### config.mk
export PLATFORM = ihp-sg13g2
export DESIGN_NAME = toggle_hs_rx
export DESIGN_NICKNAME = d
export VERILOG_FILES = /design/src/rtl/toggle_hs_pkg.sv /design/src/rtl/toggle_sync.sv /design/src/rtl/toggle_hs_rx.sv
export SDC_FILE = /design/constraint.sdc
export NUM_CORES = 1
export LEC_CHECK = 0
export ABC_AREA = 1
export BUFFER_PORTS_ARGS = -buffer_cell sg13g2_buf_4
export CORE_MARGIN = 20
export CORE_UTILIZATION = 44
export CTS_CLUSTER_DIAMETER = 120
export DETAILED_ROUTE_END_ITERATION = 7
export PLACE_DENSITY_LB_ADDON = 0.12
export SLEW_MARGIN = 5
export SYNTH_ARGS = -nofsm -noshare
export SYNTH_HDL_FRONTEND = slang
export SYNTH_HIERARCHICAL = 1
export SYNTH_SLANG_ARGS = --single-unit
### constraint.sdc
create_clock -name clk -period 0.95 [get_ports clk]
set_clock_uncertainty 0.2 [all_clocks]
set_input_delay 0.095 -clock clk [delete_from_list [all_inputs] [get_ports clk]]
set_output_delay 0.095 -clock clk [all_outputs]
set_load 0.02 [all_outputs]
### src/rtl/toggle_hs_pkg.sv
// Shared definitions for the two-phase (toggle) handshake endpoints, used by
// toggle_hs_rx and the planned toggle_hs_tx.
package toggle_hs_pkg;

  localparam int unsigned DATA_W_DEF = 16;
  localparam int unsigned CNT_W_DEF  = 8;

  typedef logic [0:0] hs_state_t;

  localparam hs_state_t IDLE = 1'b0;
  localparam hs_state_t HOLD = 1'b1;

  // A two-phase event is any level change relative to the last seen level.
  function automatic logic toggled(input logic cur, input logic prev);
    return cur ^ prev;
  endfunction

endpackage

### src/rtl/toggle_sync.sv
// Multi-bit 2-flop synchronizer with asynchronous clear; only built when
// TOGGLE_HS_RX_SYNC_EN is defined, since nothing else instantiates it.
`ifdef TOGGLE_HS_RX_SYNC_EN
module toggle_sync #(
  parameter int unsigned WIDTH = 1
) (
  input  logic             clk,
  input  logic             clr,
  input  logic [WIDTH-1:0] d,
  output logic [WIDTH-1:0] q
);

  logic [WIDTH-1:0] meta;

  always_ff @(posedge clk or posedge clr) begin
    if (clr) begin
      meta <= '0;
      q    <= '0;
    end else begin
      meta <= d;
      q    <= meta;
    end
  end

endmodule
`endif

### src/rtl/toggle_hs_rx.sv
// Responder side of a toggle (two-phase) bundled-data handshake: converts
// req_t level changes into valid/ready words. Define TOGGLE_HS_RX_SYNC_EN to
// synchronize req_t from another clock domain.
module toggle_hs_rx
  import toggle_hs_pkg::*;
#(
  parameter int unsigned DATA_W = DATA_W_DEF,
  parameter int unsigned CNT_W  = CNT_W_DEF
) (
  input  logic              clk,
  input  logic              clr,
  input  logic              req_t,
  input  logic [DATA_W-1:0] data_in,
  output logic              ack_t,
  output logic [DATA_W-1:0] dout,
  output logic              dout_valid,
  input  logic              dout_ready,
  output logic [CNT_W-1:0]  xfer_count,
  output logic              overrun
);

  logic      req_s;
  logic      req_prev;
  logic      tog;
  hs_state_t state;

`ifdef TOGGLE_HS_RX_SYNC_EN
  toggle_sync #(
    .WIDTH(1)
  ) u_req_sync (
    .clk(clk),
    .clr(clr),
    .d  (req_t),
    .q  (req_s)
  );
`else
  assign req_s = req_t;
`endif

  assign tog = toggled(req_s, req_prev);

  always_ff @(posedge clk or posedge clr) begin
    if (clr) begin
      state      <= IDLE;
      req_prev   <= 1'b0;
      ack_t      <= 1'b0;
      dout       <= '0;
      dout_valid <= 1'b0;
      xfer_count <= '0;
      overrun    <= 1'b0;
    end else begin
      case (state)
        IDLE: begin
          if (tog) begin
            dout       <= data_in;
            dout_valid <= 1'b1;
            req_prev   <= req_s;
            state      <= HOLD;
          end
        end
        HOLD: begin
          // A toggle while a word is outstanding is dropped: it is absorbed
          // into req_prev so it never produces a word or an ack.
          if (tog) begin
            overrun  <= 1'b1;
            req_prev <= req_s;
          end
          if (dout_valid && dout_ready) begin
            dout_valid <= 1'b0;
            ack_t      <= ~ack_t;
            xfer_count <= xfer_count + 1'b1;
            state      <= IDLE;
          end
        end
        default: state <= IDLE;
      endcase
    end
  end

endmodule

==> impl_metrics.yaml, run 1 <==
die:
  die_w_um: 110
  die_area_sq_um: 12200
  core_area_sq_um: 4500
  die_y_um: 110
  io_pins: 47
  rows: 17
  taps: 0
  start_util_pct: 48.5
sta:
  finalCriticalPeriod_ns: 1.03
  hold_viol: 1
  drv_slew: 0
  timing.final.ws_setup_ns: -0.0793
  worst_pin_slew_ns: 0.134
  fin_crit_sh_pct: 108
  setup_violations: 23
  whs_ns: -0.230
  rsz0062_at_grt: "true"
  fmax_ghz: 0.972
  drv_fanout: 0
  slew_headroom_pct: 94.7
placed_design:
  dp_hpwl_um: 3260
  io_buffer_count: 46
  dpl_cell_area_sq_um: 2960
  gp_congestion: 0.557
logic_synthesis:
  yosysTopAreaCell: "dfrbpq_1"
  yosysSeqAreaShare_pct: 65.0
  avgSynthCellArea_sq_um: 24.6
  synth-seq-cells: 29
  synth_flop_cell: "dfrbpq_1"
  synth_fp_nets: 109
  yosysTopAreaCellShare_pct: 65.0
  yosysWarnings: 3
  synth_area_sq_um: 2190
  synthCells: 89
  synth_most_common_cell: "dfrbpq_1"
  synth.distinct_cells: 20
  ys_top_cells_by_count: "dfrbpq_1, nand2_1, inv_1"
  synthTopCellsByArea: "dfrbpq_1, mux2_2, mux2_1"
worst_hold_path:
  min-delay-start: "req_t"
  hp-class: "in2reg"
grt:
  grt_pass1_vias: 1037
  grt_usage_pct: 5.32
  grt_antenna_before_repair: 0
  grt_pass1_wl_um: 6810
  overflow: 0
  grt_max_degree: 9
job:
  cap_violations: 0
worst_setup_path:
  crit_path_start: "req_prev$_DFFE_PP0P_"
  worstPathArrival_ns: 0.93
  cp_top_family: "flip-flops"
  critPathSlowestCell: "dfrbpq_1"
  max_stage_delay_ns: 0.18
  worstPathRequired_ns: 0.85
  cp-end-kind: "flop"
  cp-start-kind: "flop"
  critPathBufInv: 1
  worstPathCellList: "xor2_1, nand2_2, buf_8, mux2_2"
  r2r-start: "req_prev$_DFFE_PP0P_"
  cp_max_fo: 8
  path_class: "reg2reg"
final_layout:
  drive_above_1_share_pct: 50.5
  nets: 207
  syn2layout_area_growth_pct: 63.7
  fillerInstances: 162
  n_antenna_cell: 0
  final_area_sq_um: 3580
  final_util_pct: 79.5
clock_tree:
  clk_latency_ns: 0.21
  cts_buffer_depth: 2
  cts.sinks: 29
  cts-root-buf: "buf_4"
  htree_levels: 3
  cts_tree: "done"
  clkTransAtPathRegs_ns: 0.04
  cts_buffers: 9
  cts_hold_buf: 17
detailed_routing:
  drt-metal2-wl_um: 2690
  metal4_length_um: 22
  wl_per_cell_um: 24.2
  drc_errors: 0
  route.metal3.wl_um: 1940
  via_count: 936
  top_layer_used: "Metal4"
  drtAntennaViolNets: 0
  drt_wl_total_um: 4660
  drt_first_pass_iters: 4
  vias_per_cell: 4.88
  drtIter0Drc: 55
power_and_ir_drop:
  p_total_w: 0.00521
  leakage_nw: 98.4
  vdd_ir_drop_max_uv: 8330
  power.density_nw_per_um2: 1460
status:
  failed_checks: "negative hold slack, negative setup slack"
  status: "finished with violations"
layout make-up:
cell class	instances	area (sq um)	share of cell area (%)
repair buffers	90	1260	35.2
inverters	9	52.6	1.47
clock inverters	3	16.3	0.456
clock buffers	13	160	4.46
multi-input cells	48	659	18.4
flip-flops and latches	29	1430	40.0
kinds of logic (layout without fill, tap and decap cells):
family	Yosys count	after routing	share of synthesized area [%]
flip-flops	29	29	65.0
buffers and inverters	12	115	6.06
AND/OR/NAND/NOR	21	21	8.55
multiplexers	16	16	13.9
AO/OA/AOI/OAI	4	4	1.83
XOR/XNOR	7	7	4.65
what timing repair did:
item                       in CTS  in global routing
pin swaps                       4                 10
setup buffers                   7                  6
setup endpoints to repair      23                 29
hold endpoints to repair       23                  1
gates resized for setup         6                 17
final timing paths:
path | slack, ns | depth (start not counted) | end
max | -0.08 | 4 | dout[3]$_DFFE_PP0P_
min | -0.23 | 1 | req_prev$_DFFE_PP0P_
max reg2reg | -0.08 | 4 | dout[3]$_DFFE_PP0P_
min reg2reg | 0.09 | 1 | overrun$_DFFE_PP0P_
max in group asynchronous | 0.02 | 4 | xfer_count[2]$_DFFE_PP0P_
min in group asynchronous | 0.32 | 3 | dout[7]$_DFFE_PP0P_
report_power, final:
part | internal [W] | switching [W] | total (W)
Sequential | 0.00236 | 0.000210 | 0.00257
Clock | 0.000402 | 0.000305 | 0.000707
Combinational | 0.00115 | 0.000778 | 0.00193
Total | 0.00392 | 0.00129 | 0.00521
flip-flops by register name (all words and copies together), names as in the netlist:
signal and flops:
dout 16, dout_valid 1, ack_t 1, state 1, xfer_count 8, overrun 1
req_prev 1
metal layers:
metal   global-route usage [%]  vias to the layer above
Metal5                       0                        -
Metal4                       0                        0
Metal3                    8.03                        4
Metal2                    14.0                      417
Metal1                       -                      515
through the flow:
step                      setup WS (ns)  setup TNS [ns]  hold WS, ns  cells
after detailed placement        -0.0551          -0.833     -0.00467    152
final                           -0.0793           -1.32       -0.230    192
after global routing             -0.123           -2.54       -0.251    192
after floorplan                 -0.0289          -0.234       0.0262     89
after CTS                       -0.0701           -1.12       -0.236    192
after global placement          -0.0213          -0.318     -0.00571    152
placed cells by master, fill, tap and decap left out:
cell type and instances:
xor2_1 3, nand2_1 4, nand3_1 3, nor2_1 1, buf_2 10, inv_1 10
nor2b_2 1, o21ai_1 2, buf_8 7, dfrbpq_2 6, nor3_2 1, nor2_2 2
xnor2_1 4, buf_1 16, dfrbpq_1 23, buf_4 53, nand2_2 7, dlygate4sd3_1 17
a21oi_1 1, mux2_2 8, a21o_1 1, inv_2 2, mux2_1 8, nand4_1 2
Note: power is estimated with default switching activity, not from simulation.
==> run 2: changes to the inputs <==
ABC_AREA = default   (was 1)
CORE_UTILIZATION = 48   (was 44)
clock period = 1.1 ns   (was 0.95 ns; I/O delays follow)
==> impl_metrics.yaml, run 2 <==
grt:
  grt_usage_pct: 5.68
  grt_pass1_vias: 940
  grt_pass1_wl_um: 6650
  grt_max_degree: 9
  overflow: 0
  grt_antenna_before_repair: 0
die:
  taps: 0
  die_w_um: 106
  start_util_pct: 52.6
  die_y_um: 106
  io_pins: 47
  core_area_sq_um: 3980
  rows: 16
  die_area_sq_um: 11200
sta:
  setup_violations: 0
  timing.final.ws_setup_ns: 0.00801
  fmax_ghz: 0.916
  finalCriticalPeriod_ns: 1.09
  rsz0062_at_grt: "true"
  slew_headroom_pct: 91.7
  whs_ns: -0.0268
  worst_pin_slew_ns: 0.208
  drv_slew: 0
  fin_crit_sh_pct: 99.3
  drv_fanout: 0
  hold_viol: 3
worst_setup_path:
  cp-start-kind: "flop"
  worstPathArrival_ns: 0.98
  cp_max_fo: 5
  path_class: "reg2reg"
  cp-end-kind: "flop"
  worstPathRequired_ns: 0.99
power_and_ir_drop:
  internal_power_w: 0.00306
  swShare_pct: 25.4
  vdd_ir_drop_max_uv: 10400
  power.density_nw_per_um2: 1250
  combPwrFrac_pct: 36.2
  leakage_nw: 81.6
  pwr-share-seq_pct: 53.9
  p_sw_w: 0.00104
  pwr-share-clk_pct: 9.9
final_layout:
  final-seq-area_sq_um: 1420
  drive_above_1_share_pct: 41.2
  fillerInstances: 123
  nets: 189
  largest_register_ffs: 16
  largest-register: "dout"
  multi_input_area_sq_um: 599
  syn2layout_area_growth_pct: 56.3
  n_antenna_cell: 0
  top_regs: "dout: 16 flops, xfer_count: 8 flops"
  final_cell_mix: "buf_4, dfrbpq_1, dlygate4sd3_1, buf_2, buf_1"
  mostFrequentLayoutCell: "buf_4"
logic_synthesis:
  synth.distinct_cells: 19
  synth-seq-cells: 29
  synth_flop_cell: "dfrbpq_1"
  synth_most_common_cell: "dfrbpq_1"
  yosysSeqAreaShare_pct: 67.9
  synth_area_sq_um: 2090
  yosysTopAreaCellShare_pct: 67.9
  synthTopCellsByArea: "dfrbpq_1, mux2_1, mux2_2"
  synthCells: 79
  synth_fp_nets: 99
  avgSynthCellArea_sq_um: 26.5
  ys_top_cells_by_count: "dfrbpq_1, mux2_1, mux2_2, xnor2_1, inv_1"
  yosysTopAreaCell: "dfrbpq_1"
  yosysWarnings: 3
placed_design:
  dp_hpwl_um: 3130
  dp_slack_ns: 0.0510
  io_buffer_count: 46
  gp_congestion: 0.536
clock_tree:
  clk_latency_ns: 0.21
  clkTransAtPathRegs_ns: 0.05
  cts-root-buf: "buf_2"
  cts_buffers: 9
  cts.sinks: 29
  cts_buffer_depth: 2
  cts_hold_buf: 17
  htree_levels: 3
  cts_tree: "done"
status:
  status: "finished with violations"
  failed_checks: "negative hold slack"
detailed_routing:
  drt_wl_total_um: 4440
  drc_errors: 0
  drt_first_pass_iters: 4
  drtIter0Drc: 49
  wl_per_cell_um: 26.1
  via_count: 898
  drtAntennaViolNets: 0
  vias_per_cell: 5.28
job:
  cap_violations: 0
worst_hold_path:
  hp-class: "in2reg"
## run 2: power by group through the flow
| stage | logic, W | registers [W] | clock network, W |
|---|---|---|---|
| after CTS | 0.00145 | 0.00221 | 0.000404 |
| final | 0.00148 | 0.00221 | 0.000406 |
| after global placement | 0.00138 | 0.00221 | 0 |
| after global routing | 0.00159 | 0.00224 | 0.000452 |
| after floorplan | 0.000441 | 0.00245 | 0 |
| after detailed placement | 0.00140 | 0.00222 | 0 |
## run 2: per-layer routing
layer	part of all wire, %	up-vias	wire [um]	GRT usage [%]
Metal5	0	-	0	0
Metal4	0.11	0	5	0
Metal3	44	6	1950	8.56
Metal2	56	422	2490	15.0
Metal1	-	470	-	-
## run 2: what timing repair did
item                                    CTS  global route
setup buffers                             0             3
endpoints found under the setup margin    0            17
gates resized for setup                   0             5
endpoints found under the hold margin    20             3
## run 2: worst paths after layout
path	from	to	slack (ns)	depth (start not counted)
setup / recovery	xfer_count[1]$_DFFE_PP0P_	xfer_count[7]$_DFFE_PP0P_	0.008	3
hold / removal	dout_ready	state$_DFF_PP0_	-0.03	3
setup reg to reg	xfer_count[1]$_DFFE_PP0P_	xfer_count[7]$_DFFE_PP0P_	0.008	3
hold reg to reg	xfer_count[7]$_DFFE_PP0P_	xfer_count[7]$_DFFE_PP0P_	0.08	1
max in group asynchronous	clr	dout[8]$_DFFE_PP0P_	0.43	3
min in group asynchronous	clr	dout[2]$_DFFE_PP0P_	0.05	2
## run 2: worst max-delay path, cell delays in order (launching register included)
cell	delay, ns
dfrbpq_1	0.19
nand3_1	0.18
nor4_1	0.25
xor2_1	0.14
## run 2: stage by stage
| stage | util (%) | total power [W] | TNS (ns) | cells | area (sq um) |
|---|---|---|---|---|---|
| finish | 82.2 | 0.00410 | 0 | 170 | 3270 |
| global route | 82.2 | 0.00428 | -0.178 | 170 | 3270 |
| CTS | 80.9 | 0.00406 | 0 | 167 | 3220 |
| detailed placement | 71.4 | 0.00362 | 0 | 138 | 2840 |
| global placement | 71.4 | 0.00359 | 0 | 138 | 2840 |
| floorplan | - | 0.00289 | 0 | 79 | 2090 |
## run 2: cells by family after synthesis
group | share of synthesized area [%]
and+or+nand+nor | 5.72
buffers and inverters | 3.47
DFF | 67.9
xor gates and xnor gates | 6.94
muxes | 14.5
AOI/OAI and AO/OA | 1.47
## run 2: area by class of cell
cell class / count / area share [%]
clock buffers: 9 / 2.50
clock inverters: 3 / 0.499
inverters: 5 / 0.832
multi-input cells: 42 / 18.3
flip-flops and latches: 29 / 43.5
repair buffers: 82 / 34.4
==> run 3: changes to the inputs <==
CORE_UTILIZATION = 45   (was 48)
==> impl_metrics.yaml, run 3 (synthesis gave the netlist of run 2 again) <==
worst_setup_path:
  worstPathArrival_ns: 0.97
  critPathBufInv: 1
  critPathSlowestCell: "dfrbpq_1"
  reg2reg_depth: 4
  r2r-start: "req_prev$_DFFE_PP0P_"
  cp-end-kind: "flop"
  cp-start-kind: "flop"
  max_stage_delay_ns: 0.19
  r2r_end: "dout[3]$_DFFE_PP0P_"
  cp-endpoint: "dout[3]$_DFFE_PP0P_"
  ff2ff_setup_slack_ns: 0.04
  worstPathCellList: "xnor2_1, nor2_2, buf_8, mux2_2"
  path_depth: 4
  cp_max_fo: 8
  cp_top_family: "flip-flops"
  worstPathRequired_ns: 1.02
  path_class: "reg2reg"
  crit_path_start: "req_prev$_DFFE_PP0P_"
detailed_routing:
  drtIter0Drc: 29
  drt_first_pass_iters: 4
  via_count: 886
  drc_errors: 0
  drtAntennaViolNets: 0
  wl_per_cell_um: 27.5
  drt_wl_total_um: 4620
  vias_per_cell: 5.27
sta:
  hold_viol: 0
  timing.final.ws_setup_ns: 0.0422
  whs_ns: 0.0204
  fmax_ghz: 0.945
  drv_slew: 0
  setup_violations: 0
  rsz0062_at_grt: "true"
  finalCriticalPeriod_ns: 1.06
  drv_fanout: 0
  fin_tns_setup_ns: 0
  slew_headroom_pct: 90.1
  worst_pin_slew_ns: 0.249
  fin_crit_sh_pct: 96.2
power_and_ir_drop:
  leakage_nw: 98.9
  vdd_ir_drop_max_uv: 6430
  power.density_nw_per_um2: 1250
clock_tree:
  clk_latency_ns: 0.23
  cts-root-buf: "buf_2"
  clkTransAtPathRegs_ns: 0.05
  cts.sinks: 29
  cts_buffers: 9
  cts_tree: "done"
  cts_buffer_depth: 2
  htree_levels: 3
grt:
  grt_util_metal3_pct: 7.95
  grt_pass1_wl_um: 7110
  overflow: 0
  grt_usage_pct: 5.81
  use_metal2_pct: 16.4
  grt_pass1_vias: 958
  globalRoute.busiestLayer: "Metal2"
  grt_max_degree: 9
  grt_antenna_before_repair: 0
  use_metal4_pct: 0
final_layout:
  syn2layout_area_growth_pct: 57.3
  multi_input_area_sq_um: 621
  drive_above_1_share_pct: 41.1
  largest_register_ffs: 16
  final-seq-area_sq_um: 1420
  final_cell_mix: "buf_4, dfrbpq_1, dlygate4sd3_1, buf_1"
  largest-register: "dout"
  n_antenna_cell: 0
  fillerInstances: 175
  top_regs: "dout: 16 flops, xfer_count: 8 flops"
  nets: 187
  final_util_pct: 75.7
  mostFrequentLayoutCell: "buf_4"
die:
  die_area_sq_um: 11700
  taps: 0
  rows: 17
  die_w_um: 108
  die_y_um: 108
  io_pins: 47
  start_util_pct: 48.1
  core_area_sq_um: 4350
placed_design:
  dp_slack_ns: -0.0122
  io_buffer_count: 46
  gp_congestion: 0.571
  dp_hpwl_um: 3230
job:
  cap_violations: 0
status:
  status: "completed"
worst_hold_path:
  hp-class: "in2reg"
==> run 3: cell types whose count changed in the layout (fill, tap and decap cells not counted), sizes merged <==
cell,change
buf,-3
dlygate4sd3,+1
==> run 3: where the power goes <==
group	internal (W)	switching, W
Clock	0.000168	0.000254
Combinational	0.000854	0.000631
Sequential	0.00203	0.000172
==> run 3: what timing repair did <==
action | CTS | global route
gates resized for setup | 3 | 1
hold buffers | 18 | 0
pin swaps | 1 | 3
hold endpoints to repair | 20 | 0
setup endpoints to repair | 9 | 3
setup buffers | 1 | 2
==> run 3: worst min path at each step <==
| stage | startpoint | to | slack [ns] | cells after the start |
|---|---|---|---|---|
| 6_report | dout_ready | xfer_count[6]$_DFFE_PP0P_ | 0.02 | 5 |
| 5_1_grt | dout_ready | xfer_count[6]$_DFFE_PP0P_ | 0.02 | 5 |
| 4_1_cts | dout_ready | xfer_count[6]$_DFFE_PP0P_ | 0.004 | 5 |
| 3_5_place_dp | req_t | req_prev$_DFFE_PP0P_ | 0.01 | 1 |
| 3_3_place_gp | req_t | req_prev$_DFFE_PP0P_ | 0.008 | 1 |
| 2_1_floorplan | data_in[10] | dout[10]$_DFFE_PP0P_ | 0.04 | 1 |
==> run 3: worst reg2reg max path, stage by stage, from the launching register on <==
cell	delay [ns]
dfrbpq_1	0.19
xnor2_1	0.13
nor2_2	0.14
buf_8	0.12
mux2_2	0.18
==> run 3: metrics by stage <==
step | total power [W] | std cells | instance area, sq um
global route | 0.00431 | 168 | 3290
CTS | 0.00409 | 166 | 3260
floorplan | 0.00289 | 79 | 2090
finish | 0.00411 | 168 | 3290
global placement | 0.00359 | 135 | 2830
detailed placement | 0.00361 | 135 | 2830
==> run 3: layout make-up <==
cell class	instances	area share [%]
clock buffers	9	2.48
clock inverters	3	0.496
repair buffers	80	34.2
inverters	5	0.827
multi-input cells	42	18.9
flip-flops and latches	29	43.2
==> run 3: routing by layer <==
layer,wire (um),up-vias,share of wire [%]
Metal1,-,468,-
Metal2,2790,412,60
Metal3,1800,6,39
Metal4,25,0,0.54
Metal5,0,-,0
